**src/rtl/matvec_pkg.sv**
```systemverilog
// Shared types, sizes and the requantization arithmetic for the
// matrix-vector output stage.
package matvec_pkg;

  localparam int K       = 8;
  localparam int IN_W    = 28;
  localparam int OUT_W   = 14;
  localparam int SHIFT_W = 5;
  localparam int SATC_W  = 16;
  localparam int CNT_W   = $clog2(K);
  localparam int EXT_W   = IN_W + 1;

  typedef logic signed [IN_W-1:0]  y_t;
  typedef logic signed [OUT_W-1:0] x_t;
  typedef logic [SHIFT_W-1:0]      shamt_t;
  typedef logic signed [EXT_W-1:0] ext_t;

  // Result of one requantization: the clamped value and whether the clamp bit.
  typedef struct packed {
    x_t   data;
    logic sat;
  } rq_t;

  // One FIFO entry: requantized element plus end-of-vector tag.
  typedef struct packed {
    x_t   data;
    logic last;
  } entry_t;

  localparam ext_t SAT_MAX = ext_t'((1 << (OUT_W - 1)) - 1);
  localparam ext_t SAT_MIN = -ext_t'(1 << (OUT_W - 1));

  // Optional ReLU, round-half-up arithmetic right shift, then clamp to OUT_W.
  // The extra bit over IN_W keeps the rounding bias from overflowing.
  function automatic rq_t requant(input y_t y, input shamt_t s, input logic relu);
    ext_t r;
    ext_t q;
    ext_t bias;
    rq_t  res;
    r = (relu && (y < 0)) ? '0 : ext_t'(y);
    if (s == '0) begin
      q = r;
    end else begin
      bias = ext_t'(1) << (s - 1'b1);
      q    = (r + bias) >>> s;
    end
    if (q > SAT_MAX) begin
      res.data = x_t'(SAT_MAX);
      res.sat  = 1'b1;
    end else if (q < SAT_MIN) begin
      res.data = x_t'(SAT_MIN);
      res.sat  = 1'b1;
    end else begin
      res.data = x_t'(q);
      res.sat  = 1'b0;
    end
    return res;
  endfunction

endpackage

```
**src/rtl/fifo2.sv**
```systemverilog
// Two-entry synchronous FIFO of {data, last} with occupancy count.
// The caller never pushes when full; pops on an empty FIFO are ignored.
module fifo2
  import matvec_pkg::*;
(
  input  logic       clk,
  input  logic       reset_n,
  input  logic       i_push,
  input  entry_t     i_din,
  input  logic       i_pop,
  output entry_t     o_dout,
  output logic       o_valid,
  output logic       o_full
);

  entry_t     r_mem [2];
  logic       r_wr_ptr;
  logic       r_rd_ptr;
  logic [1:0] r_count;
  logic       w_pop;

  assign w_pop   = i_pop && (r_count != 2'd0);
  assign o_dout  = r_mem[r_rd_ptr];
  assign o_valid = (r_count != 2'd0);
  assign o_full  = (r_count == 2'd2);

  // Storage, pointers and count; head entry stays put until it is popped.
  // NOTE: storage is reset here only so the data output reads 0 during reset;
  // larger memories would normally be left unreset.
  always_ff @(posedge clk or negedge reset_n) begin
    if (!reset_n) begin
      r_mem[0] <= '0;
      r_mem[1] <= '0;
      r_wr_ptr <= 1'b0;
      r_rd_ptr <= 1'b0;
      r_count  <= 2'd0;
    end else begin
      // NOTE: non-blocking assignments so every register samples pre-edge values.
      if (i_push) begin
        r_mem[r_wr_ptr] <= i_din;
        r_wr_ptr        <= ~r_wr_ptr;
      end
      if (w_pop) begin
        r_rd_ptr <= ~r_rd_ptr;
      end
      r_count <= r_count + {1'b0, i_push} - {1'b0, w_pop};
    end
  end

endmodule

```
**src/rtl/matvec_out_requant.sv**
```systemverilog
// Output stage of the 8x8 matrix-vector unit: requantizes each 28-bit
// result to 14 bits, tags the last element of every vector, buffers two
// elements and counts saturation events.
module matvec_out_requant
  import matvec_pkg::*;
(
  input  logic              clk,
  input  logic              reset_n,
  input  logic              in_valid,
  output logic              in_ready,
  input  logic [IN_W-1:0]   in_data,
  input  logic [SHIFT_W-1:0] shift,
  input  logic              relu_en,
  output logic              out_valid,
  input  logic              out_ready,
  output logic [OUT_W-1:0]  out_data,
  output logic              out_last,
  output logic [SATC_W-1:0] sat_count
);

  logic              r_run;
  logic [CNT_W-1:0]  r_cnt;
  shamt_t            r_shift;
  logic              r_relu;
  logic [SATC_W-1:0] r_sat_count;

  logic   w_accept;
  logic   w_first;
  logic   w_full;
  logic   w_fifo_valid;
  shamt_t w_shift;
  logic   w_relu;
  rq_t    w_rq;
  entry_t w_din;
  entry_t w_dout;

  // Readiness depends only on FIFO occupancy, never on out_ready.
  assign in_ready = r_run && !w_full;
  assign w_accept = in_valid && in_ready;
  assign w_first  = (r_cnt == '0);

  // Element 0 uses the live config; the rest of the vector uses the latched copy.
  assign w_shift = w_first ? shift   : r_shift;
  assign w_relu  = w_first ? relu_en : r_relu;

  // Requantize and tag the incoming element.
  always_comb begin
    w_rq       = requant(y_t'(in_data), w_shift, w_relu);
    w_din.data = w_rq.data;
    w_din.last = (r_cnt == CNT_W'(K - 1));
  end

  fifo2 u_fifo (
    .clk     (clk),
    .reset_n (reset_n),
    .i_push  (w_accept),
    .i_din   (w_din),
    .i_pop   (out_ready),
    .o_dout  (w_dout),
    .o_valid (w_fifo_valid),
    .o_full  (w_full)
  );

  assign out_valid = w_fifo_valid;
  assign out_data  = w_dout.data;
  assign out_last  = w_dout.last;
  assign sat_count = r_sat_count;

  // Hold off input acceptance until the first edge after reset release.
  always_ff @(posedge clk or negedge reset_n) begin
    if (!reset_n) r_run <= 1'b0;
    else          r_run <= 1'b1;
  end

  // Element position within the vector and per-vector config latch.
  always_ff @(posedge clk or negedge reset_n) begin
    if (!reset_n) begin
      r_cnt   <= '0;
      r_shift <= '0;
      r_relu  <= 1'b0;
    end else if (w_accept) begin
      r_cnt <= (r_cnt == CNT_W'(K - 1)) ? '0 : r_cnt + 1'b1;
      if (w_first) begin
        r_shift <= shift;
        r_relu  <= relu_en;
      end
    end
  end

  // Saturation event counter, sticks at its maximum.
  always_ff @(posedge clk or negedge reset_n) begin
    if (!reset_n) begin
      r_sat_count <= '0;
    end else if (w_accept && w_rq.sat && (r_sat_count != '1)) begin
      r_sat_count <= r_sat_count + 1'b1;
    end
  end

endmodule

```
**config.mk**
```make
export PLATFORM = ihp-sg13g2
export DESIGN_NAME = matvec_out_requant
export DESIGN_NICKNAME = d
export VERILOG_FILES = /design/src/rtl/matvec_pkg.sv /design/src/rtl/fifo2.sv /design/src/rtl/matvec_out_requant.sv
export SDC_FILE = /design/constraint.sdc
export NUM_CORES = 1
export LEC_CHECK = 0
export ABC_AREA = 1
export BUFFER_PORTS_ARGS = -buffer_cell sg13g2_buf_2
export CAP_MARGIN = 20
export CORE_UTILIZATION = 60
export DETAILED_ROUTE_END_ITERATION = 8
export PLACE_DENSITY = 0.81
export SLEW_MARGIN = 5
export SYNTH_ARGS = -nofsm -noshare
export SYNTH_HDL_FRONTEND = slang
export SYNTH_HIERARCHICAL = 1
export SYNTH_SLANG_ARGS = --single-unit
```
**constraint.sdc**
```tcl
create_clock -name clk -period 5.5 [get_ports clk]
set_clock_uncertainty 0.1 [all_clocks]
set_input_delay 0.275 -clock clk [delete_from_list [all_inputs] [get_ports clk]]
set_output_delay 0.275 -clock clk [all_outputs]
set_load 0.02 [all_outputs]
```
## Yosys cells after proc, flatten, opt, wreduce, memory -nomap -nowiden

Cells that the tools add are included.
Widths: inputs -> output; s select.

| word-level totals | value |
|---|---|
| register bits | 60 |
| output and inout bits | 33 |
| word-level logic and storage cells | 57 |

| cells by class | value |
|---|---|
| add/sub/neg operators | 6 |
| order comparisons | 6 |
| eq/ne operators | 3 |
| shifts and indexed selects | 2 |
| muxes and demuxes | 13 |
| bitwise gates (word level) | 4 |
| reductions and logical operators | 11 |

Operators with widths:

| kind | number |
|---|---|
| $mux 15 | 6 |
| $mux 29 | 2 |
| $bwmux 30 | 1 |
| $add 29x29->29 | 1 |
| $gt 29x14->1 const B | 1 |
| $lt 29x14->1 const B | 1 |
| $shl 1x5->29 const A | 1 |
| $sshr 29x5->29 | 1 |
| $lt 28x1->1 const B | 1 |
| $add 16x1->16 const B | 1 |
| $ne 16x16->1 const B | 1 |
| $demux 15 s1 | 1 |
| $logic_and 1x1->1 | 7 |
| $logic_not 5->1 | 1 |
| $mux 5 | 1 |
| $sub 5x1->5 const B | 1 |
| $ge 2x2->1 const B | 2 |
| $not 1->2 | 2 |
| $add 3x1->3 const B | 1 |
| $eq 3x3->1 const B | 1 |
| $logic_not 3->1 | 1 |
| $mux 3 | 1 |
| $add 2x1->2 | 1 |
| $eq 2x2->1 const B | 1 |
| other kinds (6) | 7 |

## Depth between registers and ports, before layout

Gate-level depths: netlist (run 1).

| depth | value |
|---|---|
| word-level depth | 12 |
| gate-level depth with buffers | 61 |
| depth with buffers taken out | 59 |

## By module

Netlist (run 1), hierarchy kept.

By module, submodules not included:

| module | times used | cells an instance | area each (µm²) | seq. area each (µm²) |
|---|---|---|---|---|
| matvec_out_requant | 1 | 797 | 8,284.2 | 1,273.7 |
| fifo2 | 1 | 153 | 2,843.2 | 1,665.6 |

## Worst setup path after synthesis (run 1)

Ideal clock, no wire load.

| timing path | value |
|---|---|
| path type | register to register |
| start | register r_cnt[0] |
| end | register r_sat_count[11] (netlist: sat_count[11]) |
| setup time | 0.118 ns |
| arrival | 3.719 ns |
| data required time | 5.282 ns |
| setup slack | 1.563 ns |
| cell stages (with the launch flop) | 59 |
| path buffers | 4 |
| path through | dfrbpq_1 nor2_2 nand2_2 o21ai_1 buf_4 nor2_1 nand2_2 nand2_2 buf_8 a21oi_1 o21ai_1 nand2_2 nand2_2 nand2_2 nand2_2 nand2_2 nand2_2 nand2_1 [23 not listed] nand2_2 nand2_2 nand2_1 nand2_1 nand2_1 nand3_1 and2_1 nor2_1 nand2_1 nor2_2 nand2_2 nand3_1 buf_4 nand2_2 nand2_2 buf_8 nand2_2 nand2_2 |

| between the ends | value |
|---|---|
| cells in the longest elaborated chain, start to end | 12 |
| elaborated cells on any way between the ends | 17 |
| classes of those cells | add/sub (2); order compare (2); shift (2); mux (6); reduce/logical (5) |

RTL lines:

| item | line | RTL |
|---|---|---|
| start, declared | matvec_out_requant.sv:22 | `logic [CNT_W-1:0] r_cnt;` |
| start signal, assigned | matvec_out_requant.sv:82 | `r_cnt <= (r_cnt == CNT_W'(K - 1)) ? '0 : r_cnt + 1'b1;` |
| $logic_not 3->1 (*) | matvec_out_requant.sv:40 | `assign w_first = (r_cnt == '0);` |
| $mux 5 or $mux 1 (tied branches) | -- |  |
| $sub 5x1->5 or $logic_and 1x1->1 (tied branches) | matvec_pkg.sv:44, matvec_pkg.sv:40 |  |
| $shl 1x5->29 or $mux 29 (tied branches) | matvec_pkg.sv:44, matvec_pkg.sv:40 |  |
| $add 29x29->29 | matvec_pkg.sv:45 | `q = (r + bias) >>> s;` |
| $sshr 29x5->29 | matvec_pkg.sv:45 |  |
| $mux 29 (*) | matvec_pkg.sv:41 | `if (s == '0) begin` |
| $lt 29x14->1 | matvec_pkg.sv:50 | `end else if (q < SAT_MIN) begin` |
| $mux 15 | matvec_pkg.sv:50 |  |
| $mux 15 (*) | matvec_pkg.sv:47 | `if (q > SAT_MAX) begin` |
| $logic_and 1x1->1 (*) (2 in a row) | matvec_out_requant.sv:94 | `end else if (w_accept && w_rq.sat && (r_sat_count != '1)) begin` |
| end signal, assigned | matvec_out_requant.sv:95 | `r_sat_count <= r_sat_count + 1'b1;` |
| end, declared | matvec_out_requant.sv:25 | `logic [SATC_W-1:0] r_sat_count;` |

Mark *: on every way between the ends. The rest lies on a longest branch, timed or not.
A chain may end at the register's enable or synchronous reset.

## Final worst setup path (run 1)

| timing path | value |
|---|---|
| start | register r_cnt[0] |
| end | register r_sat_count[1] (netlist: sat_count[1]) |

Same word-level chain as after synthesis.

==> Flow_metrics.wiki, run 1 <==
{| class="wikitable"
! Metric !! Value
|-
| Result of the run || finished with violations
|-
| Failing checks || fanout limit
|-
| Vias in the first global route || 6,005
|-
| Gate Count Post-Synth || 950
|-
| Min Clock Period, post-route || between 4 and 5 ns
|-
| Min-delay worst type || in2async
|-
| Number of max-capacitance violations reported || 0
|-
| Maximum fanout count along the critical path || 8
|-
| Starting utilization of the core area || 61.9%
|-
| RSZ-0062 raised after global routing || false
|-
| Arrival time at the worst endpoint || 4.99 ns
|-
| Placer Congestion || 0.506
|-
| Area added between synthesis and finish || 8.66%
|-
| Finished layout cell area || about 12,000 sq um
|-
| Number of top-level pins || 71
|-
| Number of buffers inserted during clock tree synthesis || 17
|-
| Root Buffer Master || sg13g2_buf_4
|-
| Initial DRC Count || approximately 320
|-
| # resized after CTS || 0
|-
| Clock latency of the later-clocked register in the worst-skew pair || around 0.32 ns
|-
| Tap cells || 0
|-
| Combinational Power Share || 59.7%
|-
| Critical path buffer and inverter count || 5
|-
| Initial DRT Pass Iterations || 4
|-
| Peak VDD IR || 3.74 mV
|-
| Final Worst Setup Slack || 0.610 ns
|-
| Total half-perimeter wirelength after legalization and detailed placement || 17.8 mm
|-
| Post-detailed-route via-to-cell ratio || 5.74
|-
| Input/output buffers || 70
|-
| Critical path's slowest cell || sg13g2_dfrbpq_1
|-
| Clock Power Share || roughly 12%
|-
| Placed cell areas || about 12,000 sq um
|-
| Net Sw Power || 1.34 mW
|-
| Period utilisation layout || 88.9%
|-
| Top cell by count, worst path || sg13g2_nand2_2
|-
| Share of cells above drive strength 1 || 17.7%
|-
| Hold Buf Count CTS || 0
|-
| Via count || 6,115
|-
| Category of cells accounting for the largest share of critical-path delay || simple AND/OR/NAND/NOR gates
|-
| Number of max-fanout violations in the final report || 1
|-
| Syn_nets || 988
|-
| Most area-hungry cell type in the Yosys netlist || sg13g2_dfrbpq_1
|-
| Warnings from Yosys || 4
|-
| Top achievable clock speed || 204 MHz
|-
| Number of cells in the design after placement || 1,044
|-
| Nature of the critical path startpoint || register
|-
| Total die area || 29,300 sq um
|-
| Average wire per standard cell || about 20 microns
|-
| Critical path class || reg2reg
|-
| Top cell type's share of synthesized area || 26.4%
|-
| Worst Path Required || around 5.6 ns
|-
| First-pass GRT wire length || 35.1 mm
|-
| Number of nets at the end of the flow || 1,101
|-
| Num Clock Sinks || 60
|-
| Share of synthesized area occupied by flip-flops and latches || 26.4%
|-
| Distinct cell type count after synthesis || 31
|-
| All-Layer GR Usage || 10.1%
|-
| Delay contributed by the slowest stage of the critical path || approximately 0.22 ns
|-
| Count of antenna-violating nets left after detailed routing || 0
|-
| Number of buffers on the longest clock path || 2
|-
| FF+latch count, synth || 60
|-
| Commonest cells post-synth || 181 x sg13g2_nand2_1, 95 x sg13g2_nor2_1, 88 x sg13g2_inv_1
|-
| Diode insertion count for antenna repair || 0
|-
| Depth of the CTS H-tree || 4
|-
| Clock tree from TritonCTS || built
|-
| Leading register cell type out of synthesis || sg13g2_dfrbpq_1
|-
| Core area || between 15,000 and 20,000 sq um
|-
| Internal power consumption || between 1.5 and 2 mW
|-
| Worst slack, placed || 0.679 ns
|-
| CP Capture Type || register
|-
| Top area cells in the synthesized netlist || sg13g2_dfrbpq_1 26%, sg13g2_nand2_1 12%, sg13g2_nand2_2 8.2%
|-
| Part of the total power dissipated in sequential elements || 28.8%
|-
| Residual DRC || 0
|-
| Initial antenna violation count || 0
|-
| Setup Buffers After CTS || 0
|-
| Total gr overflow || 0
|-
| Die width || 171 microns
|-
| Final number of max-transition violations || 0
|-
| Standby leakage power || between 400 and 500 nW
|-
| Worst Max-Slew Pin Slew || 0.488 ns
|-
| Final Hold Violating Endpoints || 0
|-
| Relative slew slack || 80.5%
|-
| Setup total negative slack || 0 ns
|-
| Cell Area, Synth || between 10,000 and 15,000 sq um
|-
| Final count of negative-setup-slack endpoints || 0
|-
| Synthesized area per cell || 11.7 sq um
|-
| Sw Share || between 40% and 50%
|-
| Largest net degree at the start of global routing || 17
|-
| Aggregate routed wire length || 21.4 mm
|-
| Non-filler instance count after layout || approximately 1,100
|-
| Clock-pin slew of the registers on the worst-case setup and hold paths || 0.03 ns
|-
| Die H || 171 microns
|-
| Most numerous cell in the Yosys netlist || sg13g2_nand2_1
|-
| Floorplan row count || 35
|-
| Power density relative to cell area || approximately 250 nW/um^2
|-
| Post-layout utilization of the core || 67.3%
|}
[cell type report]
type                            count  area, sq um
Fill cell                        1010         5880
Tie cell                            1         7.26
Multi-Input combinational cell    749         7040
Timing Repair Buffer              138         1130
Clock inverter                      4         21.8
Sequential cell                    60         2940
Inverter                           96          559
Clock buffer                       17          392
[power groups by stage]
| stage | registers [mW] | logic (mW) | clock network [mW] |
|---|---|---|---|
| 6_report | 0.865 | 1.79 | 0.344 |
| 5_1_grt | 0.878 | 1.99 | 0.368 |
| 4_1_cts | 0.866 | 1.77 | 0.349 |
| 3_5_place_dp | 0.872 | 1.76 | 0 |
| 3_3_place_gp | 0.866 | 1.75 | 0 |
| 2_1_floorplan | 0.860 | 1.40 | 0 |
[cells by family after synthesis]
kind of cell    count (synthesis)  share of synthesized area (%)
compound gates                159                           13.5
xor+xnor                       55                           7.17
buf+inv                       140                           10.2
flops                          60                           26.4
mux                            20                           3.26
other cells                     1                         0.0652
simple gates                  515                           39.3
[stage by stage]
| stage | hold WS (ns) | total power [mW] |
|---|---|---|
| finish | 0.0616 | 3.00 |
| global route | 0.0296 | 3.24 |
| CTS | 0.0502 | 2.99 |
| detailed placement | 0.181 | 2.64 |
| global placement | 0.179 | 2.61 |
| floorplan | 0.167 | 2.26 |
[placed cells by master, fill, tap and decap left out]
master	count
sg13g2_a21o_1	9
sg13g2_a21oi_1	52
sg13g2_a221oi_1	3
sg13g2_a22oi_1	8
sg13g2_and2_1	8
sg13g2_buf_1	68
sg13g2_buf_2	70
sg13g2_buf_4	1
sg13g2_buf_8	16
sg13g2_dfrbpq_1	60
sg13g2_inv_1	92
sg13g2_inv_2	6
sg13g2_inv_8	2
sg13g2_mux2_1	20
sg13g2_nand2_1	181
sg13g2_nand2_2	84
sg13g2_nand2b_1	29
sg13g2_nand2b_2	2
sg13g2_nand3_1	66
sg13g2_nand3b_1	1
sg13g2_nand4_1	3
sg13g2_nor2_1	95
sg13g2_nor2_2	6
sg13g2_nor2b_1	21
sg13g2_nor3_1	13
sg13g2_nor3_2	2
sg13g2_nor4_1	4
sg13g2_o21ai_1	87
sg13g2_tiehi	1
sg13g2_xnor2_1	40
sg13g2_xor2_1	15
[worst paths after layout]
check | start | end | slack (ns) | cells after the start
min in group clk | out_ready | u_fifo/r_rd_ptr$_DFFE_PN0P_ | 0.06 | 3
setup / recovery | r_cnt[0]$_DFFE_PN0P_ | sat_count[1]$_DFFE_PN0P_ | 0.61 | 60
hold / removal | reset_n | u_fifo/r_mem[1]$_DFFE_PN0P_ | 0.06 | 1
setup reg to reg | r_cnt[0]$_DFFE_PN0P_ | sat_count[1]$_DFFE_PN0P_ | 0.61 | 60
hold reg to reg | u_fifo/r_mem[27]$_DFFE_PN0P_ | u_fifo/r_mem[27]$_DFFE_PN0P_ | 0.19 | 2
max in group asynchronous | reset_n | u_fifo/r_mem[24]$_DFFE_PN0P_ | 4.49 | 4
[flip-flops by register name (all words and copies together), names as in the netlist]
register and flops:
sat_count 16, r_cnt 3, u_fifo/r_wr_ptr 1, u_fifo/r_count 2, r_run 1, r_shift 5
r_relu 1, u_fifo/r_rd_ptr 1, u_fifo/r_mem 30
[per-layer routing]
layer   wire [microns]  vias up  track usage (%)
Metal4             792        2            0.124
Metal3            8940      167             15.3
Metal1               -     3300                -
Metal2           11600     2646             26.0
Metal5              18        -                0
No activity file was read; power rests on OpenSTA's default activity.
==> run 2: changes to the inputs <==
--- a/config.mk
+++ b/config.mk
@@ -10,6 +10,7 @@
 export CAP_MARGIN = 20
 export CORE_UTILIZATION = 60
 export DETAILED_ROUTE_END_ITERATION = 8
+export MAX_ROUTING_LAYER = Metal4
 export PLACE_DENSITY = 0.81
 export SLEW_MARGIN = 5
 export SYNTH_ARGS = -nofsm -noshare
==> run 2 against run 1 <==
Against the previous run:
- the flow still finishes with violations (fanout limit)
- first-iteration DRC count down 11%
- via count down 0.20%
- clock-buffer cell count unchanged
- global-route usage up 3.9 points
- non-clock buffer count unchanged
- largest cell class unchanged
- largest power group unchanged
==> Flow_metrics.wiki, run 2 (synthesized netlist as in run 1, its figures left out) <==
{| class="wikitable"
! Metric !! Value
|-
| Metal2 Routed Length || 11.5 mm
|-
| Clock tree from TritonCTS || built
|-
| Critical path's slowest cell || sg13g2_o21ai_1
|-
| Total Metal4 wirelength after detailed routing || 834 microns
|-
| Num Clock Sinks || 60
|-
| Clock Power Share || 11.5%
|-
| Count of antenna-violating nets left after detailed routing || 0
|-
| Starting utilization of the core area || 61.9%
|-
| Critical path class || reg2reg
|-
| Core area || 18,000 sq um
|-
| Number of top-level pins || 71
|-
| Fillers || ~1,000
|-
| Aggregate routed wire length || 21.3 mm
|-
| Min Clock Period, post-route || 4.87 ns
|-
| Reg2reg start || r_cnt[0]$_DFFE_PN0P_
|-
| Setup total negative slack || 0 ns
|-
| Placer Congestion || 0.626
|-
| Area taken by multi-input logic gates || 7040 sq um
|-
| Cell depth of the worst flop-to-flop path || 55
|-
| Sw Share || about 45%
|-
| Number of max-capacitance violations reported || 0
|-
| Average wire per standard cell || around 20 microns
|-
| Result of the run || finished with violations
|-
| Total power || around 3 mW
|-
| Power density relative to cell area || between 200 and 250 nW/um^2
|-
| Maximum fanout count along the critical path || 8
|-
| Initial antenna violation count || 0
|-
| Tap cells || 0
|-
| Min-delay worst type || in2async
|-
| End point of the critical path || sat_count[5]$_DFFE_PN0P_
|-
| Routed wl Metal3 || 8.96 mm
|-
| Share of cells above drive strength 1 || 17.7%
|-
| Worst Max-Slew Pin Slew || 0.494 ns
|-
| Net Sw Power || about 1.3 mW
|-
| RSZ-0062 raised after global routing || false
|-
| Die width || 171 microns
|-
| Total die area || 29,300 sq um
|-
| Metal3 usage || ~15%
|-
| Vias in the first global route || roughly 6,000
|-
| First-pass GRT wire length || 35.1 mm
|-
| Metal4 GRT Util || 0.124%
|-
| Number of buffers on the longest clock path || 2
|-
| All-Layer GR Usage || 14.0%
|-
| Part of the total power dissipated in sequential elements || 28.9%
|-
| Metal2 capacity usage during global routing || 26.0%
|-
| Failing checks || fanout limit
|-
| Initial DRT Pass Iterations || 4
|-
| Worst Path Required || 5.60 ns
|-
| Total half-perimeter wirelength after legalization and detailed placement || 17.8 mm
|-
| Number of flip-flops under the largest register name || 30
|-
| Hold Buf Count CTS || 0
|-
| Number of nets at the end of the flow || 1,101
|-
| Combinational Power Share || 59.6%
|-
| Diode insertion count for antenna repair || 0
|-
| Clock latency of the later-clocked register in the worst-skew pair || roughly 0.32 ns
|-
| Top achievable clock speed || 205 MHz
|-
| Most frequent cells in the layout || 181 x sg13g2_nand2_1, 95 x sg13g2_nor2_1, 92 x sg13g2_inv_1
|-
| Leading cell type in the layout, fill and taps excluded || sg13g2_nand2_1
|-
| Total gr overflow || 0
|-
| Peak VDD IR || 3.73 mV
|-
| Number of max-fanout violations in the final report || 1
|-
| Final number of max-transition violations || 0
|-
| Residual DRC || 0
|-
| # resized after CTS || 0
|-
| Depth of the CTS H-tree || 4
|-
| Via count || 6,103
|-
| Slack of the worst reg-to-reg path || 0.63 ns
|-
| Layer carrying the most global-route usage || Metal2
|-
| Initial DRC Count || 285
|-
| Clock-pin slew of the registers on the worst-case setup and hold paths || 0.03 ns
|-
| First element of the critical path || r_cnt[0]$_DFFE_PN0P_
|-
| Period utilisation layout || about nine tenths
|-
| Input/output buffers || 70
|-
| Relative slew slack || 80.3%
|-
| CP Capture Type || register
|-
| Arrival time at the worst endpoint || 4.97 ns
|-
| Largest net degree at the start of global routing || 17
|-
| Final count of negative-setup-slack endpoints || 0
|-
| Register ranked first by flip-flop count || u_fifo/r_mem
|-
| Floorplan row count || 35
|-
| Post-detailed-route via-to-cell ratio || 5.73
|-
| Top cell by count, worst path || sg13g2_nand2_2
|-
| Worst reg2reg path endpoint || sat_count[5]$_DFFE_PN0P_
|-
| Nature of the critical path startpoint || register
|-
| Area added between synthesis and finish || 8.66%
|-
| Delay contributed by the slowest stage of the critical path || 0.41 ns
|-
| Root Buffer Master || sg13g2_buf_4
|-
| Final Hold Violating Endpoints || 0
|-
| Number of buffers inserted during clock tree synthesis || 17
|-
| Standby leakage power || approximately 420 nW
|-
| Die H || 171 microns
|-
| Setup Buffers After CTS || 0
|-
| Internal power consumption || 1.66 mW
|-
| Area used by sequential logic in the layout || 2940 sq um
|}
[run 2: worst max-delay path, delay by kind of cell (launching register included)]
kind | cells | cell delay, ns
AND/OR/NAND/NOR | 48 | 3.24
XOR/XNOR | 1 | 0.13
buffers and inverters | 5 | 0.65
flip-flops | 1 | 0.21
AO/OA/AOI/OAI | 1 | 0.41
[run 2: power groups by stage]
stage	Clock (mW)	Combinational, mW	Sequential, mW
5_1_grt	0.368	1.99	0.878
2_1_floorplan	0	1.40	0.860
3_5_place_dp	0	1.76	0.872
3_3_place_gp	0	1.75	0.866
6_report	0.344	1.79	0.865
4_1_cts	0.349	1.77	0.866
[run 2: how the worst min path moves through the flow]
stage                                             from                           end  depth (start not counted)
after global routing                           reset_n   u_fifo/r_mem[1]$_DFFE_PN0P_                          1
after CTS                                      reset_n   u_fifo/r_mem[1]$_DFFE_PN0P_                          1
after global placement    u_fifo/r_mem[20]$_DFFE_PN0P_  u_fifo/r_mem[20]$_DFFE_PN0P_                          2
after detailed placement  u_fifo/r_mem[27]$_DFFE_PN0P_  u_fifo/r_mem[27]$_DFFE_PN0P_                          2
final                                          reset_n   u_fifo/r_mem[1]$_DFFE_PN0P_                          1
after floorplan           u_fifo/r_mem[15]$_DFFE_PN0P_  u_fifo/r_mem[15]$_DFFE_PN0P_                          2
[run 2: cell type report]
class                   count  area share, %
clock buffers              17           3.24
clock inverters             4          0.180
inverters                  96           4.62
multi-input cells         749           58.3
flip-flops and latches     60           24.3
tie cells                   1         0.0600
repair buffers            138           9.33
[run 2: metal layers]
metal   part of all wire (%)  vias to the layer above
Metal5                     0                        -
Metal4                   3.9                        0
Metal3                    42                      154
Metal2                    54                     2644
Metal1                     -                     3305
[run 2: per-stage QoR]
stage	util [%]	area [sq um]	setup slack [ns]	hold slack, ns	instances
6_report	67.3	12100	0.631	0.0636	1065
4_1_cts	67.3	12100	0.667	0.0502	1065
2_1_floorplan	-	11100	1.56	0.167	950
5_1_grt	67.3	12100	0.0657	0.0291	1065
3_5_place_dp	65.0	11700	0.679	0.181	1044
3_3_place_gp	65.0	11700	0.788	0.179	1044
==> run 3: changes to the inputs <==
--- a/config.mk
+++ b/config.mk
@@ -15,5 +15,4 @@
 export SLEW_MARGIN = 5
 export SYNTH_ARGS = -nofsm -noshare
 export SYNTH_HDL_FRONTEND = slang
-export SYNTH_HIERARCHICAL = 1
 export SYNTH_SLANG_ARGS = --single-unit
==> run 3 against run 2 <==
Against the previous run:
- the flow still finishes with violations (fanout limit)
- fmax shrank 1.9%
- flip-flop and latch count stayed put
- largest power group unchanged
- global-route usage down 0.14 points
- critical path depth decreased by 1
- critical endpoint is now sat_count[4]$_DFFE_PN0P_
- die area up 2.0%
- cell area is 1.9% higher
- routed wire length rose by 3.3%
- largest cell class unchanged
- sequential power rose by 2%
- sequential share of layout area shrank 0.45 points
- register-to-register slack got worse by 0.09 ns
- power is 12% higher
==> Flow_metrics.wiki, run 3 <==
{| class="wikitable"
! Metric !! Value
|-
| Clock Power Share || a little over 10%
|-
| Clock tree from TritonCTS || built
|-
| Total gr overflow || 0
|-
| Period utilisation layout || approximately nine tenths
|-
| Post-detailed-route via-to-cell ratio || 5.87
|-
| Nature of the critical path startpoint || register
|-
| Net Sw Power || around 1.6 mW
|-
| Tap cells || 0
|-
| First element of the critical path || r_cnt[0]$_DFFE_PN0P_
|-
| Worst reg2reg path endpoint || sat_count[4]$_DFFE_PN0P_
|-
| Number of top-level pins || around 70
|-
| Depth of the CTS H-tree || 4
|-
| Count of antenna-violating nets left after detailed routing || 0
|-
| Setup total negative slack || 0 ns
|-
| Critical path's slowest cell || sg13g2_nand2_1
|-
| Standby leakage power || 451 nW
|-
| Critical path class || reg2reg
|-
| Clock latency of the later-clocked register in the worst-skew pair || about 0.33 ns
|-
| Top area cells in the synthesized netlist || sg13g2_dfrbpq_1 26%, sg13g2_nand2_1 14%, sg13g2_nor2_1 7.4%
|-
| Initial antenna violation count || 0
|-
| Number of buffers on the longest clock path || 2
|-
| Delay contributed by the slowest stage of the critical path || 0.21 ns
|-
| Setup Buffers After CTS || 0
|-
| Placer Congestion || 0.640
|-
| RSZ-0062 raised after global routing || false
|-
| Average wire per standard cell || 20.2 microns
|-
| Warnings from Yosys || 1
|-
| Num Clock Sinks || 60
|-
| First-pass GRT wire length || approximately 36 mm
|-
| Distinct cell type count after synthesis || 36
|-
| Top achievable clock speed || 202 MHz
|-
| Residual DRC || 0
|-
| Most frequent cells in the layout || 213 x sg13g2_nand2_1, 117 x sg13g2_nor2_1, 74 x sg13g2_nand2_2
|-
| Final Worst Setup Slack || 0.538 ns
|-
| Starting utilization of the core area || 61.1%
|-
| Min Clock Period, post-route || just under 5 ns
|-
| Aggregate routed wire length || 22.0 mm
|-
| Number of flip-flops under the largest register name || 30
|-
| Sw Share || 46.7%
|-
| Die width || 173 microns
|-
| Hold Buf Count CTS || 0
|-
| Final number of max-transition violations || 0
|-
| Die H || between 150 and 200 microns
|-
| Leading cell type in the layout, fill and taps excluded || sg13g2_nand2_1
|-
| Via count || around 6,400
|-
| CP Capture Type || register
|-
| Share of synthesized area occupied by flip-flops and latches || 25.8%
|-
| Internal power consumption || 1.78 mW
|-
| Slack of the worst reg-to-reg path || roughly 0.54 ns
|-
| All-Layer GR Usage || 13.8%
|-
| Number of max-fanout violations in the final report || 1
|-
| Core area || 18,700 sq um
|-
| Number of buffers inserted during clock tree synthesis || 17
|-
| End point of the critical path || sat_count[4]$_DFFE_PN0P_
|-
| Clock-pin slew of the registers on the worst-case setup and hold paths || 0.03 ns
|-
| Synthesized area per cell || 11.7 sq um
|-
| Final Hold Violating Endpoints || 0
|-
| Min-delay worst type || in2async
|-
| Area added between synthesis and finish || 8.02%
|-
| Diode insertion count for antenna repair || 0
|-
| Arrival time at the worst endpoint || 5.07 ns
|-
| Commonest cells post-synth || 213 x sg13g2_nand2_1, 117 x sg13g2_nor2_1, 74 x sg13g2_nand2_2
|-
| Worst Path Required || 5.61 ns
|-
| # resized after CTS || 0
|-
| Total die area || 29,900 sq um
|-
| Power density relative to cell area || 272 nW/um^2
|-
| Part of the total power dissipated in sequential elements || 26.3%
|-
| Failing checks || fanout limit
|-
| Register ranked first by flip-flop count || u_fifo.r_mem
|-
| Largest net degree at the start of global routing || 17
|-
| Leading register cell type out of synthesis || sg13g2_dfrbpq_1
|-
| Top cell type's share of synthesized area || 25.8%
|-
| Placed cell areas || 11,900 sq um
|-
| Syn_nets || 1,016
|-
| Worst slack, placed || 0.626 ns
|-
| Final count of negative-setup-slack endpoints || 0
|-
| Root Buffer Master || sg13g2_buf_4
|-
| Most area-hungry cell type in the Yosys netlist || sg13g2_dfrbpq_1
|-
| Cell depth of the worst flop-to-flop path || 54
|-
| Gate Count Post-Synth || about 980
|-
| Combinational Power Share || 63.3%
|-
| Share of cells above drive strength 1 || around 17%
|-
| Vias in the first global route || 6,362
|-
| Reg2reg start || r_cnt[0]$_DFFE_PN0P_
|-
| Result of the run || finished with violations
|-
| Top cell by count, worst path || sg13g2_nand2_2
|-
| Most numerous cell in the Yosys netlist || sg13g2_nand2_1
|-
| Peak VDD IR || approximately 6.7 mV
|-
| Number of nets at the end of the flow || between 1,000 and 1,500
|-
| Floorplan row count || 36
|-
| Number of max-capacitance violations reported || 0
|-
| Initial DRC Count || ~350
|-
| Maximum fanout count along the critical path || 8
|-
| Finished layout cell area || 12,300 sq um
|-
| Initial DRT Pass Iterations || 4
|-
| Input/output buffers || 70
|-
| Relative slew slack || 83.4%
|-
| Worst Max-Slew Pin Slew || 0.416 ns
|-
| Cell Area, Synth || 11,400 sq um
|-
| Total half-perimeter wirelength after legalization and detailed placement || 18.2 mm
|-
| FF+latch count, synth || 60
|}
run 3: cell count changes in the layout (fill, tap and decap cells not counted), sizes merged, moves of 3 or more:
cell | before | now
inv | 100 | 82
a21oi | 52 | 61
o21ai | 87 | 60
and2 | 8 | 16
nor2b | 21 | 31
nor3 | 15 | 25
nand3 | 66 | 69
a22oi | 8 | 4
nand2 | 265 | 287
mux2 | 20 | 17
nor2 | 101 | 122
nand2b | 31 | 23
run 3: cell families (layout without fill, tap and decap cells):
| logic type | after synthesis | in the layout | synth area share [%] |
|---|---|---|---|
| AO/OA/AOI/OAI | 140 | 140 | 11.9 |
| XOR/XNOR | 54 | 54 | 6.87 |
| buffers and inverters | 123 | 239 | 9.88 |
| flip-flops | 60 | 60 | 25.8 |
| multiplexers | 17 | 17 | 2.70 |
| other | 1 | 1 | 0.0636 |
| AND/OR/NAND/NOR | 583 | 583 | 42.8 |
run 3: cell type report:
type / count / area [sq um]
Clock inverter: 4 / 21.8
Sequential cell: 60 / 2940
Tie cell: 1 / 7.26
Inverter: 78 / 484
Multi-Input combinational cell: 794 / 7330
Clock buffer: 17 / 392
Fill cell: 1059 / 6360
Timing Repair Buffer: 140 / 1140
run 3: per-layer routing:
metal	up-vias	global-route usage, %	routed length, microns
Metal2	2849	25.6	11700
Metal5	-	-	0
Metal4	0	0.0451	822
Metal1	3400	-	-
Metal3	170	15.4	9510
run 3: stage by stage:
stage	instances	utilization (%)	power, mW	hold WS [ns]
after floorplan	978	-	2.61	0.166
after global placement	1073	63.7	2.95	0.181
after detailed placement	1073	63.7	2.97	0.182
after CTS	1094	65.9	3.32	0.0385
after global routing	1094	65.9	3.63	0.0247
final	1094	65.9	3.35	0.0536
run 3: worst min-delay path by stage:
stage,from,end,slack [ns],depth (start not counted)
5_1_grt,reset_n,u_fifo.r_mem[22]$_DFFE_PN0P_,0.02,1
2_1_floorplan,r_shift[1]$_DFFE_PN0P_,r_shift[1]$_DFFE_PN0P_,0.17,2
4_1_cts,reset_n,u_fifo.r_mem[22]$_DFFE_PN0P_,0.04,1
6_report,reset_n,u_fifo.r_mem[22]$_DFFE_PN0P_,0.05,1
3_5_place_dp,r_shift[1]$_DFFE_PN0P_,r_shift[1]$_DFFE_PN0P_,0.18,2
3_3_place_gp,r_shift[1]$_DFFE_PN0P_,r_shift[1]$_DFFE_PN0P_,0.18,2
run 3: worst max-delay path: cells and delay by family (launching register included):
kind | cells | cell delay (ns)
AND/OR/NAND/NOR | 47 | 3.50
AO/OA/AOI/OAI | 2 | 0.29
buffers and inverters | 5 | 0.73
flip-flops | 1 | 0.20
run 3: power groups by stage:
stage	Clock, mW	Combinational [mW]	Sequential, mW
2_1_floorplan	0	1.74	0.872
3_3_place_gp	0	2.06	0.881
3_5_place_dp	0	2.08	0.884
4_1_cts	0.350	2.09	0.881
5_1_grt	0.373	2.36	0.892
6_report	0.346	2.12	0.881
